`config.mk`:
```
export PLATFORM = ihp-sg13g2
export DESIGN_NAME = uart_tx_buffer_flat
export DESIGN_NICKNAME = d
export VERILOG_FILES = /design/src/rtl/uart_pkg.sv /design/src/rtl/uart_tx_buffer_if.sv /design/src/rtl/uart_fifo_mem.sv /design/src/rtl/uart_tx_buffer.sv /design/src/flat_wrapper.sv
export SDC_FILE = /design/constraint.sdc
export NUM_CORES = 1
export LEC_CHECK = 0
export BUFFER_PORTS_ARGS = -buffer_cell sg13g2_buf_2
export CORE_MARGIN = 20
export CORE_UTILIZATION = 62
export CTS_BUF_LIST = sg13g2_buf_2
export DETAILED_ROUTE_END_ITERATION = 8
export PLACE_DENSITY_LB_ADDON = 0.2
export SYNTH_ARGS = -nofsm -noshare
export SYNTH_HDL_FRONTEND = slang
export SYNTH_SLANG_ARGS = --single-unit
export TNS_END_PERCENT = 5
```
`constraint.sdc`:
```
create_clock -name clk -period 2.1 [get_ports clk]
set_input_delay 0.525 -clock clk [delete_from_list [all_inputs] [get_ports clk]]
set_output_delay 0.525 -clock clk [all_outputs]
set_load 0.02 [all_outputs]
```
`src/rtl/uart_pkg.sv`:
```
// Shared UART constants and types.
//   BYTE_W               - data byte width
//   DEFAULT_DEPTH        - default buffer depth (shared with the rx side)
//   DEFAULT_BUSY_TIMEOUT - default cycles to wait for tx_busy to rise
//   tx_state_e           - transmit launch FSM encoding
package uart_pkg;

    localparam int unsigned BYTE_W               = 8;
    localparam int unsigned DEFAULT_DEPTH        = 16;
    localparam int unsigned DEFAULT_BUSY_TIMEOUT = 15;
    localparam int unsigned TMO_W                = 8;

    typedef logic [BYTE_W-1:0] byte_t;

    typedef enum logic [1:0] {
        ST_IDLE      = 2'd0,
        ST_START     = 2'd1,
        ST_WAIT_BUSY = 2'd2,
        ST_WAIT_DONE = 2'd3
    } tx_state_e;

endpackage

```
`src/rtl/uart_tx_buffer_if.sv`:
```
// Host write channel into the transmit buffer.
//   wr_data  - host byte
//   wr_valid - host byte valid
//   wr_ready - buffer can accept a byte
// master = host side, slave = buffer side.
interface uart_tx_buffer_if;
    import uart_pkg::*;

    byte_t wr_data;
    logic  wr_valid;
    logic  wr_ready;

    modport master (output wr_data, output wr_valid, input wr_ready);
    modport slave  (input wr_data, input wr_valid, output wr_ready);

endinterface

```
`src/rtl/uart_fifo_mem.sv`:
```
// Synchronous byte FIFO with occupancy and flush.
//   clk, reset - clock, synchronous active-high reset
//   push_i     - write wdata_i at the tail
//   pop_i      - advance the head (rdata_o shows the head)
//   flush_i    - drop all entries; pointers equal next cycle
//   count_o    - occupancy 0..DEPTH
//   full_o     - count_o == DEPTH
//   empty_o    - count_o == 0
module uart_fifo_mem
    import uart_pkg::*;
#(
    parameter  int unsigned DEPTH = DEFAULT_DEPTH,
    localparam int unsigned AW    = $clog2(DEPTH)
) (
    input  logic        clk,
    input  logic        reset,
    input  logic        push_i,
    input  logic        pop_i,
    input  logic        flush_i,
    input  byte_t       wdata_i,
    output byte_t       rdata_o,
    output logic [AW:0] count_o,
    output logic        full_o,
    output logic        empty_o
);

    byte_t       mem_q [DEPTH];
    logic [AW:0] wptr_q;
    logic [AW:0] rptr_q;

    // Extra pointer bit distinguishes full from empty; wrap is modulo DEPTH.
    always_ff @(posedge clk) begin
        if (reset) begin
            wptr_q <= '0;
            rptr_q <= '0;
        end else begin
            if (push_i) begin
                wptr_q <= wptr_q + (AW+1)'(1);
            end
            if (flush_i) begin
                rptr_q <= wptr_q;
            end else if (pop_i) begin
                rptr_q <= rptr_q + (AW+1)'(1);
            end
        end
    end

    // Storage array, no reset needed.
    always_ff @(posedge clk) begin
        if (push_i) begin
            mem_q[wptr_q[AW-1:0]] <= wdata_i;
        end
    end

    assign rdata_o = mem_q[rptr_q[AW-1:0]];
    assign count_o = wptr_q - rptr_q;
    assign full_o  = (count_o == (AW+1)'(DEPTH));
    assign empty_o = (count_o == '0);

endmodule

```
`src/rtl/uart_tx_buffer.sv`:
```
// Byte buffer and launch controller in front of the UART transmitter.
//   clk, reset    - clock, synchronous active-high reset
//   wr_if         - host valid/ready byte channel (slave)
//   flush_i       - discard queued bytes (in-flight byte unaffected)
//   clr_status_i  - clear sticky flags (a same-cycle set wins)
//   tx_data_o     - byte presented to the transmitter
//   tx_start_o    - one-cycle launch pulse
//   tx_busy_i     - transmitter busy for the duration of a frame
//   count_o       - FIFO occupancy 0..DEPTH
//   overflow_o    - sticky: wr_valid seen while full
//   timeout_err_o - sticky: tx_busy never rose after tx_start
module uart_tx_buffer
    import uart_pkg::*;
#(
    parameter  int unsigned DEPTH        = DEFAULT_DEPTH,
    parameter  int unsigned BUSY_TIMEOUT = DEFAULT_BUSY_TIMEOUT,
    localparam int unsigned AW           = $clog2(DEPTH)
) (
    input  logic              clk,
    input  logic              reset,
    uart_tx_buffer_if.slave   wr_if,
    input  logic              flush_i,
    input  logic              clr_status_i,
    output byte_t             tx_data_o,
    output logic              tx_start_o,
    input  logic              tx_busy_i,
    output logic [AW:0]       count_o,
    output logic              overflow_o,
    output logic              timeout_err_o
);

    tx_state_e        state_q, state_d;
    byte_t            tx_data_q, tx_data_d;
    logic             tx_start_q;
    logic [TMO_W-1:0] tmo_cnt_q, tmo_cnt_d;
    logic             overflow_q, overflow_d;
    logic             timeout_err_q, timeout_err_d;

    logic             full;
    logic             empty;
    logic             push;
    logic             pop;
    logic             tmo_hit;
    byte_t            fifo_rdata;

    // No bypass: a full buffer refuses writes even when popping this cycle.
    assign wr_if.wr_ready = !full && !flush_i && !reset;
    assign push           = wr_if.wr_valid && wr_if.wr_ready;

    uart_fifo_mem #(
        .DEPTH (DEPTH)
    ) u_fifo (
        .clk     (clk),
        .reset   (reset),
        .push_i  (push),
        .pop_i   (pop),
        .flush_i (flush_i),
        .wdata_i (wr_if.wr_data),
        .rdata_o (fifo_rdata),
        .count_o (count_o),
        .full_o  (full),
        .empty_o (empty)
    );

    // State and output registers.
    always_ff @(posedge clk) begin
        if (reset) begin
            state_q       <= ST_IDLE;
            tx_data_q     <= '0;
            tx_start_q    <= 1'b0;
            tmo_cnt_q     <= '0;
            overflow_q    <= 1'b0;
            timeout_err_q <= 1'b0;
        end else begin
            state_q       <= state_d;
            tx_data_q     <= tx_data_d;
            tx_start_q    <= (state_d == ST_START);
            tmo_cnt_q     <= tmo_cnt_d;
            overflow_q    <= overflow_d;
            timeout_err_q <= timeout_err_d;
        end
    end

    // Launch FSM, timeout counter and sticky flags.
    always_comb begin
        state_d   = state_q;
        tx_data_d = tx_data_q;
        tmo_cnt_d = tmo_cnt_q;
        pop       = 1'b0;
        tmo_hit   = 1'b0;

        case (state_q)
            ST_IDLE: begin
                if (!empty) begin
                    pop       = 1'b1;
                    tx_data_d = fifo_rdata;
                    state_d   = ST_START;
                end
            end
            ST_START: begin
                tmo_cnt_d = '0;
                state_d   = ST_WAIT_BUSY;
            end
            ST_WAIT_BUSY: begin
                if (tx_busy_i) begin
                    state_d = ST_WAIT_DONE;
                end else begin
                    tmo_cnt_d = tmo_cnt_q + TMO_W'(1);
                    // Byte is abandoned on timeout, not retried.
                    if (tmo_cnt_d == TMO_W'(BUSY_TIMEOUT)) begin
                        tmo_hit = 1'b1;
                        state_d = ST_IDLE;
                    end
                end
            end
            ST_WAIT_DONE: begin
                if (!tx_busy_i) begin
                    state_d = ST_IDLE;
                end
            end
            default: state_d = ST_IDLE;
        endcase

        overflow_d    = (overflow_q && !clr_status_i) || (wr_if.wr_valid && full);
        timeout_err_d = (timeout_err_q && !clr_status_i) || tmo_hit;
    end

    assign tx_data_o     = tx_data_q;
    assign tx_start_o    = tx_start_q;
    assign overflow_o    = overflow_q;
    assign timeout_err_o = timeout_err_q;

endmodule

```
`src/flat_wrapper.sv`:
```
// flat-port wrapper written by rule: the top's interface ports become plain ports
module uart_tx_buffer_flat import uart_pkg::*;
#(
    parameter  int unsigned DEPTH        = DEFAULT_DEPTH,
    parameter  int unsigned BUSY_TIMEOUT = DEFAULT_BUSY_TIMEOUT,
    localparam int unsigned AW           = $clog2(DEPTH)
)
  (clk, reset, flush_i, clr_status_i, tx_data_o, tx_start_o, tx_busy_i, count_o, overflow_o, timeout_err_o, wr_if_wr_data, wr_if_wr_valid, wr_if_wr_ready);
  uart_tx_buffer_if wr_if_i ();
  input  logic clk;
  input  logic reset;
  input  logic flush_i;
  input  logic clr_status_i;
  output byte_t tx_data_o;
  output logic tx_start_o;
  input  logic tx_busy_i;
  output logic [AW:0] count_o;
  output logic overflow_o;
  output logic timeout_err_o;
  input wire logic [$bits(wr_if_i.wr_data)-1:0] wr_if_wr_data;
  input wire logic [$bits(wr_if_i.wr_valid)-1:0] wr_if_wr_valid;
  output wire logic [$bits(wr_if_i.wr_ready)-1:0] wr_if_wr_ready;
  assign wr_if_i.wr_data = wr_if_wr_data;
  assign wr_if_i.wr_valid = wr_if_wr_valid;
  assign wr_if_wr_ready = wr_if_i.wr_ready;
  uart_tx_buffer #(.DEPTH(DEPTH), .BUSY_TIMEOUT(BUSY_TIMEOUT)) u_core (.clk(clk), .reset(reset), .wr_if(wr_if_i), .flush_i(flush_i), .clr_status_i(clr_status_i), .tx_data_o(tx_data_o), .tx_start_o(tx_start_o), .tx_busy_i(tx_busy_i), .count_o(count_o), .overflow_o(overflow_o), .timeout_err_o(timeout_err_o));
endmodule
```
==> results.json, run 1 <==
{
  "grt_first_pass_wirelength_um": 37270,
  "dieHeight_um": 191.7,
  "metal4RoutedLength_um": 689,
  "numCtsBuffers": 49,
  "setup_violations": 2,
  "antenna_cell_count": 0,
  "detail_route.vias_per_cell": 6.004,
  "slew_headroom": 0.8044,
  "startpoint_type": "flop",
  "tightestPinTransition_ns": 0.4905,
  "multiInputGateArea_mm2": 0.005784,
  "grt_max_degree": 17,
  "timing.reg2reg.worst_path_depth": 11,
  "post-dp-hpwl_um": 17940,
  "source_to_sink_clock_delay_at_the_later_pin_of_the_worst_skew_pair_ns": 0.45,
  "overflow": 0,
  "core_region_area_mm2": 0.02229,
  "antenna_left": 0,
  "wirelength_um": 23710,
  "areaGrowthSynthToFinish_pct": 12.55,
  "cts-root-to-sink-buffers": 3,
  "die_area_mm2": 0.03676,
  "wl_cell_um": 27.96,
  "power.density_mw_per_mm2": 392.5,
  "drtIter0Drc": 184,
  "fillers": 951,
  "global_route.usage.total": 0.08885,
  "slew_viol_final": 0,
  "required_ns": 1.57,
  "max_freq_mhz": 461.3,
  "worst_setup_path_end_kind": "primary output",
  "grt_setup_unrepaired": "yes",
  "ys_seq_elements": 159,
  "finalClockSkew_ns": 0.02843,
  "antenna_found_initial": 0,
  "worstPathArrival_ns": 1.64,
  "syn_area_mm2": 0.01427,
  "floorplan.io_pins": 31,
  "numClockSinks": 159,
  "clock_tree_from_tritoncts": "done",
  "rrSetupSlack_ns": 0.16,
  "synth_warn": 1,
  "ratio_of_final_minimum_period_to_clock_period": 1.032,
  "failing_checks": "max-fanout violations, negative setup slack",
  "initial_utilization": 0.6403,
  "drv_fanout": 1,
  "path_clk_slew_ns": 0.07,
  "dominantRegCellSynth": "dfrbpq_1",
  "die_w_um": 191.7,
  "floorplan.rows": 39,
  "power.leakage_nw": 473.5,
  "finalHoldViolations": 0,
  "critPathMaxFanout": 4,
  "vdd_drop_max_v": 0.004300,
  "worstSetupPathType": "reg2out",
  "postLayoutSetupSlackWorst_ns": -0.06774,
  "first_global_vias": 5404,
  "synth-seq-area-share": 0.5458,
  "syn-mean-instance-area_um2": 23.95,
  "metal3WireLength_um": 10830,
  "min_path_type": "in2reg",
  "result_of_the_run": "complete, but fails checks",
  "final_util": 0.7206,
  "gp_congestion": 0.4717,
  "nNetsFinal": 863,
  "ys_types": 36,
  "ctsRootBufferMaster": "buf_2",
  "dp_slack_ns": 0.1911,
  "dr_total_vias": 5091,
  "layout_min_cycle_time_ns": 2.168,
  "residual_drc": 0,
  "regArea_mm2": 0.007795,
  "drv.max_cap_violation_count": 0,
  "syn-instance-count": 596,
  "buffer_ports.inserted": 30,
  "number_of_well_taps": 0,
  "h-tree-depth": 5,
  "first_pass_iters": 4,
  "route.layer.metal2.wl_um": 12190,
  "worstHoldPathCells": 2,
  "ratio_of_cells_with_drive_above_1_in_the_final_layout": 0.1097
}
registers in the layout, summed over array words and instances, names as in the netlist:
signal,cells
u_core.u_fifo.rptr_q,5
u_core.tx_start_o,1
u_core.tx_data_o,8
u_core.u_fifo.wptr_q,5
u_core.state_q,2
u_core.overflow_o,1
u_core.tmo_cnt_q,8
u_core.timeout_err_o,1
u_core.u_fifo.mem_q,128
Yosys cell counts (5+ instances only):
master / number / share of area
or2_1: 8 / 0.0051
nand2_1: 30 / 0.015
nor2_1: 30 / 0.015
nand2b_1: 19 / 0.012
mux4_1: 40 / 0.11
or4_1: 5 / 0.0051
buf_1: 40 / 0.020
buf_4: 8 / 0.0081
o21ai_1: 16 / 0.010
nand4_1: 6 / 0.0046
dfrbpq_1: 159 / 0.55
xor2_1: 5 / 0.0051
a21oi_1: 28 / 0.018
inv_1: 8 / 0.0031
buf_2: 7 / 0.0044
nor3_1: 6 / 0.0038
xnor2_1: 13 / 0.013
mux2_1: 129 / 0.16
nand3_1: 5 / 0.0032
placed cells by master, fill, tap and decap left out:
| cell type | synthesis | layout |
|---|---|---|
| a21o_1 | 3 | 3 |
| a21oi_1 | 28 | 28 |
| a22oi_1 | 3 | 3 |
| and2_1 | 4 | 4 |
| and2_2 | 1 | 1 |
| and3_1 | 1 | 1 |
| and4_1 | 3 | 3 |
| buf_1 | 40 | 72 |
| buf_2 | 7 | 81 |
| buf_8 | 4 | 1 |
| dfrbpq_1 | 159 | 156 |
| dfrbpq_2 | 0 | 3 |
| inv_1 | 8 | 9 |
| mux2_1 | 129 | 129 |
| mux4_1 | 40 | 40 |
| nand2_1 | 30 | 30 |
| nand2b_1 | 19 | 19 |
| nand2b_2 | 2 | 2 |
| nand3_1 | 5 | 5 |
| nand3b_1 | 2 | 2 |
| nand4_1 | 6 | 6 |
| nor2_1 | 30 | 30 |
| nor2b_2 | 1 | 3 |
| nor3_1 | 6 | 6 |
| nor3_2 | 1 | 1 |
| nor4_1 | 1 | 1 |
| nor4_2 | 1 | 1 |
| o21ai_1 | 16 | 16 |
| or2_1 | 8 | 8 |
| or3_1 | 2 | 2 |
| or4_1 | 5 | 5 |
| tiehi | 1 | 159 |
| xnor2_1 | 13 | 13 |
| xor2_1 | 5 | 5 |
report_power, final:
group | internal [mW] | switching, mW
Clock | 0.461 | 0.699
Sequential | 4.30 | 0.0633
Combinational | 0.413 | 0.367
Total | 5.18 | 1.13
stage by stage:
stage               power, mW  cells  hold slack, ns    TNS, ns  cell area (um^2)
floorplan               5.028    754          0.2940          0             15420
finish                  6.305    848          0.2803   -0.09704             16060
CTS                     6.297    845          0.2730  -0.003108             16020
detailed placement      5.194    786          0.3005          0             15500
global placement        5.167    786          0.2925          0             15500
global route            6.508    848          0.2231    -0.4109             16060
repair_timing:
item	4_1_cts	5_1_grt
setup buffers	9	3
endpoints found under the setup margin	2	3
pin swaps	4	3
gates resized for setup	6	2
hold buffers	0	0
worst paths after layout:
check	startpoint	endpoint
setup / recovery	u_core.u_fifo.wptr_q[1]$_SDFFE_PP0P_	wr_if_wr_ready
hold / removal	wr_if_wr_data[7]	u_core.u_fifo.mem_q[0][7]$_DFFE_PP_
setup reg to reg	u_core.u_fifo.wptr_q[1]$_SDFFE_PP0P_	u_core.u_fifo.mem_q[7][0]$_DFFE_PP_
hold reg to reg	u_core.tx_data_o[7]$_SDFFE_PP0P_	u_core.tx_data_o[7]$_SDFFE_PP0P_
cell type report:
cell class                      count  share of cell area
Clock buffer                       49             0.02767
Clock inverter                      1           0.0003389
Inverter                            8            0.002711
Multi-Input combinational cell    367              0.3601
Sequential cell                   159              0.4853
Tie cell                          159             0.07184
Timing Repair Buffer              105             0.05207
per-layer routing:
metal	vias up	part of all wire	track usage
Metal5	-	0.00030	0
Metal4	3	0.029	0
Metal3	120	0.46	0.1450
Metal2	2334	0.51	0.2186
Metal1	2634	-	-
kinds of logic (layout without fill, tap and decap cells):
group           count (synthesis)  after routing  share of synthesized area
mux                           169            169                     0.2708
flops                         159            159                     0.5458
simple gates                  130            130                    0.08276
buf+inv                        69            163                    0.04895
compound gates                 50             50                    0.03292
xor+xnor                       18             18                    0.01831
other cells                     1            159                  0.0005085
worst max-delay path, stage by stage, from the launching register on:
cell and delay [ns]:
dfrbpq_2 0.22, nand2b_2 0.11, o21ai_1 0.20, buf_1 0.12, or4_1 0.08, nand4_1 0.16, and2_2 0.16, nor2b_2 0.07
buf_8 0.09
Power figures use the tool's default switching activity.
==> run 2: changes to the inputs <==
- CORE_MARGIN: 20 -> 35
==> run 2 against run 1 <==
  * The run still ends with max-fanout violations, negative setup slack unresolved
  * Largest cell class unchanged
  * Hold slack worse by 0.015 ns
  * Wire length is essentially flat
  * Clock-buffer cell count unchanged
  * Sequential share of layout area fell by 0.38 points
  * Final area is 0.84% higher
==> results.json, run 2 (synthesized netlist as in run 1, its figures left out) <==
{
  "result_of_the_run": "complete, but fails checks",
  "failing_checks": "max-fanout violations, negative setup slack",
  "global_route.usage.total": 0.06436,
  "finalSetupTns_ns": -0.06760,
  "clock_tree_from_tritoncts": "done",
  "drtIter0Drc": 209,
  "floorplan.rows": 39,
  "nNetsFinal": 873,
  "ratio_of_cells_with_drive_above_1_in_the_final_layout": 0.1212,
  "setup_violations": 3,
  "dp_slack_ns": 0.1925,
  "ratio_of_final_minimum_period_to_clock_period": 1.023,
  "timing.hold.ws_ns": 0.2649,
  "cts-hold-fix-buffers": 0,
  "antenna_found_initial": 0,
  "grt_setup_unrepaired": "yes",
  "gp_congestion": 0.5031,
  "numClockSinks": 159,
  "antenna_cell_count": 0,
  "tightestPinTransition_ns": 0.4557,
  "drv.max_cap_violation_count": 0,
  "ctsRootBufferMaster": "buf_2",
  "postLayoutSetupSlackWorst_ns": -0.04898,
  "slew_headroom": 0.8182,
  "slew_viol_final": 0,
  "grt_first_pass_wirelength_um": 36800,
  "worst_setup_path_end_kind": "primary output",
  "h-tree-depth": 5,
  "critPathMaxFanout": 4,
  "metal2_usage": 0.1543,
  "finish.instance_area_mm2": 0.01620,
  "antenna_left": 0,
  "largest_register_ffs": 128,
  "layout.cells.most_common": "tiehi",
  "dr_total_vias": 5112,
  "use_metal4": 0,
  "path_clk_slew_ns": 0.06,
  "finalHoldViolations": 0,
  "worstPathArrival_ns": 1.62,
  "grt_max_degree": 17,
  "die_area_mm2": 0.04916,
  "core_region_area_mm2": 0.02236,
  "worstSetupStartpoint": "u_core.u_fifo.wptr_q[1]$_SDFFE_PP0P_",
  "buffer_ports.inserted": 30,
  "layout_common_cells": "159 x tiehi, 154 x dfrbpq_1, 129 x mux2_1",
  "floorplan.io_pins": 31,
  "overflow": 0,
  "power.density_mw_per_mm2": 390.1,
  "stdcell_count": 858,
  "required_ns": 1.57,
  "startpoint_type": "flop",
  "wirelength_um": 23700,
  "vdd_drop_max_v": 0.005346,
  "areaGrowthSynthToFinish_pct": 13.49,
  "place.detailed.instances": 781,
  "worstSetupPathType": "reg2out",
  "first_pass_iters": 4,
  "initial_utilization": 0.6383,
  "globalRoutemetal3Util": 0.1077,
  "dpl_cell_area_mm2": 0.01546,
  "min_from": "reset",
  "detail_route.vias_per_cell": 5.958,
  "wl_cell_um": 27.62,
  "post-dp-hpwl_um": 17640,
  "residual_drc": 0,
  "drv_fanout": 1,
  "cts-root-to-sink-buffers": 3,
  "fillers": 921,
  "finalClockSkew_ns": 0.01406,
  "min_path_type": "in2reg",
  "die_w_um": 221.7,
  "global_route.peak_usage_layer": "Metal2",
  "layout_min_cycle_time_ns": 2.149,
  "max_freq_mhz": 465.3,
  "crit-reg2reg-launch": "u_core.u_fifo.wptr_q[1]$_SDFFE_PP0P_",
  "power.leakage_nw": 476.4,
  "numCtsBuffers": 49,
  "source_to_sink_clock_delay_at_the_later_pin_of_the_worst_skew_pair_ns": 0.44,
  "dieHeight_um": 221.7,
  "first_global_vias": 5506,
  "number_of_well_taps": 0
}
==> run 2: worst paths after layout <==
| path | end | slack (ns) | cells past startpoint |
|---|---|---|---|
| setup / recovery | wr_if_wr_ready | -0.05 | 9 |
| hold / removal | u_core.u_fifo.wptr_q[1]$_SDFFE_PP0P_ | 0.26 | 2 |
| setup reg to reg | u_core.u_fifo.wptr_q[1]$_SDFFE_PP0P_ | -0.01 | 20 |
| hold reg to reg | u_core.tx_data_o[4]$_SDFFE_PP0P_ | 0.31 | 2 |
==> run 2: power breakdown <==
group	switching, mW	internal [mW]
clock network	0.700	0.461
logic	0.365	0.425
registers	0.0653	4.30
==> run 2: per-layer routing <==
layer / part of all wire / vias up / routed length, um
Metal2: 0.52 / 2349 / 12270
Metal5: 0 / - / 0
Metal4: 0.027 / 0 / 638
Metal1: - / 2643 / -
Metal3: 0.46 / 120 / 10790
==> run 2: worst max-delay path: stages, from the launching register on <==
cell      delay (ns)
dfrbpq_2        0.20
nand2b_2        0.11
o21ai_1         0.17
buf_2           0.14
or4_1           0.08
nand4_1         0.14
buf_1           0.10
and2_2          0.09
nor2b_2         0.07
buf_8           0.09
==> run 2: timing repair <==
item | 4_1_cts | 5_1_grt
endpoints found under the setup margin | 2 | 7
pin swaps | 4 | 3
resized for setup | 11 | 9
setup buffers | 27 | 2
==> run 2: cell type report <==
cell class | count | area (um^2) | share of cell area
inverters | 8 | 43.55 | 0.002688
repair buffers | 115 | 947.1 | 0.05847
multi-input cells | 367 | 5804 | 0.3584
flip-flops and latches | 159 | 7798 | 0.4815
clock buffers | 49 | 444.5 | 0.02744
clock inverters | 1 | 5.443 | 0.0003361
tie cells | 159 | 1154 | 0.07124
==> run 2: per-stage QoR <==
step	util	total power [mW]
detailed placement	0.6913	5.188
global placement	0.6913	5.169
finish	0.7244	6.319
global route	0.7244	6.519
floorplan	-	5.028
CTS	0.7216	6.310
==> run 3: changes to the inputs <==
- RECOVER_POWER: not set -> 50
==> run 3 against run 2 <==
  * The flow still finishes with violations (max-fanout violations, negative setup slack)
  * Final area down 0.12%
  * Register-to-register slack is essentially flat
  * Critical path depth is the same
  * Sequential share of layout area up 0.059 points
  * Non-clock buffer count stayed put
  * Hold slack lost 0.0011 ns
  * First-iteration DRC count grew 17%
==> results.json, run 3 (synthesized netlist as in run 1, its figures left out) <==
{
  "result_of_the_run": "complete, but fails checks",
  "failing_checks": "max-fanout violations, negative setup slack",
  "floorplan.rows": 39,
  "number_of_well_taps": 0,
  "worstSetupPathType": "reg2out",
  "antenna_cell_count": 0,
  "ctsRootBufferMaster": "buf_2",
  "layout_min_cycle_time_ns": 2.157,
  "residual_drc": 0,
  "power.density_mw_per_mm2": 390.4,
  "antenna_found_initial": 0,
  "buffer_ports.inserted": 30,
  "route.layer.metal2.wl_um": 12370,
  "slew_viol_final": 0,
  "die_w_um": 221.7,
  "drtIter0Drc": 244,
  "dr_total_vias": 5110,
  "layout_common_cells": "159 x tiehi, 154 x dfrbpq_1, 129 x mux2_1",
  "fillers": 928,
  "slew_headroom": 0.8182,
  "max_freq_mhz": 463.6,
  "grt_setup_unrepaired": "yes",
  "wirelength_um": 23680,
  "finalSetupTns_ns": -0.08521,
  "largest_register_ffs": 128,
  "ratio_of_final_minimum_period_to_clock_period": 1.027,
  "layout.cells.most_common": "tiehi",
  "floorplan.io_pins": 31,
  "worst_path_cell_trace": "nand2b_2, o21ai_1, buf_2, or4_1, nand4_1, buf_1, and2_2, nor2b_2, buf_8",
  "worstPathArrival_ns": 1.63,
  "dp_slack_ns": 0.1925,
  "drv_fanout": 1,
  "metal4RoutedLength_um": 512,
  "post-dp-hpwl_um": 17640,
  "die_area_mm2": 0.04916,
  "core_region_area_mm2": 0.02236,
  "wl_cell_um": 27.60,
  "nNetsFinal": 873,
  "gp_congestion": 0.5031,
  "finalHoldViolations": 0,
  "clock_tree_from_tritoncts": "done",
  "drv.max_cap_violation_count": 0,
  "tightestPinTransition_ns": 0.4558,
  "global_route.usage.total": 0.06436,
  "crit_slowest_cell": "dfrbpq_2",
  "numCtsBuffers": 49,
  "power.leakage_nw": 475.8,
  "cts-root-to-sink-buffers": 3,
  "areaGrowthSynthToFinish_pct": 13.35,
  "overflow": 0,
  "detail_route.vias_per_cell": 5.956,
  "setup_violations": 3,
  "source_to_sink_clock_delay_at_the_later_pin_of_the_worst_skew_pair_ns": 0.44,
  "first_global_vias": 5506,
  "dieHeight_um": 221.7,
  "first_pass_iters": 4,
  "required_ns": 1.57,
  "path_clk_slew_ns": 0.06,
  "initial_utilization": 0.6383,
  "postLayoutSetupSlackWorst_ns": -0.05690,
  "numClockSinks": 159,
  "worst_setup_path_end_kind": "primary output",
  "antenna_left": 0,
  "cpPeakStageDelay_ns": 0.20,
  "grt_first_pass_wirelength_um": 36800,
  "min_path_type": "in2reg",
  "h-tree-depth": 5,
  "grt_max_degree": 17,
  "vdd_drop_max_v": 0.005346,
  "finalClockSkew_ns": 0.01391,
  "critPathMaxFanout": 4,
  "startpoint_type": "flop",
  "metal3WireLength_um": 10790,
  "ratio_of_cells_with_drive_above_1_in_the_final_layout": 0.1084
}
-- run 3: critical path: cells and delay by family, from the launching register on --
kind,cells,cell delay (ns)
and+or+nand+nor,5,0.49
buffers and inverters,3,0.33
DFF,1,0.20
AOI/OAI and AO/OA,1,0.17
-- run 3: worst paths after layout --
| path | slack [ns] | to | depth (start not counted) | startpoint |
|---|---|---|---|---|
| setup / recovery | -0.06 | wr_if_wr_ready | 9 | u_core.u_fifo.wptr_q[1]$_SDFFE_PP0P_ |
| hold / removal | 0.26 | u_core.u_fifo.wptr_q[1]$_SDFFE_PP0P_ | 2 | reset |
| setup reg to reg | -0.01 | u_core.u_fifo.wptr_q[3]$_SDFFE_PP0P_ | 20 | u_core.u_fifo.wptr_q[1]$_SDFFE_PP0P_ |
| hold reg to reg | 0.31 | u_core.tx_data_o[4]$_SDFFE_PP0P_ | 2 | u_core.tx_data_o[4]$_SDFFE_PP0P_ |
-- run 3: timing repair --
action	4_1_cts	5_1_grt
hold buffers	0	0
hold endpoints to repair	0	0
endpoints found under the setup margin	2	7
resized for setup	11	9
pin swaps	4	3
setup buffers	27	2
-- run 3: area by class of cell --
| class | count | area, um^2 | area share |
|---|---|---|---|
| tie cells | 159 | 1154 | 0.07133 |
| clock buffers | 49 | 444.5 | 0.02748 |
| clock inverters | 1 | 5.443 | 0.0003365 |
| repair buffers | 115 | 927.2 | 0.05731 |
| multi-input cells | 367 | 5804 | 0.3588 |
| inverters | 8 | 43.55 | 0.002692 |
| flip-flops and latches | 159 | 7798 | 0.4821 |
-- run 3: metrics by stage --
stage	util	instance area, um^2	hold slack, ns	instances	total power [mW]
4_1_cts	0.7216	16140	0.2317	858	6.310
6_report	0.7235	16180	0.2639	858	6.316
2_1_floorplan	-	15420	0.2940	754	5.028
5_1_grt	0.7235	16180	0.1899	858	6.512
3_3_place_gp	0.6913	15460	0.2966	781	5.169
3_5_place_dp	0.6913	15460	0.2989	781	5.188
-- run 3: power by group --
group / switching (mW) / internal, mW
clock network: 0.701 / 0.461
registers: 0.0646 / 4.30
logic: 0.367 / 0.419
total: 1.13 / 5.18
-- run 3: routing by layer --
| layer | global-route usage | part of all wire | vias to the layer above |
|---|---|---|---|
| Metal5 | 0 | 0 | - |
| Metal2 | 0.1543 | 0.52 | 2367 |
| Metal3 | 0.1077 | 0.46 | 102 |
| Metal4 | 0 | 0.022 | 0 |
| Metal1 | - | - | 2641 |
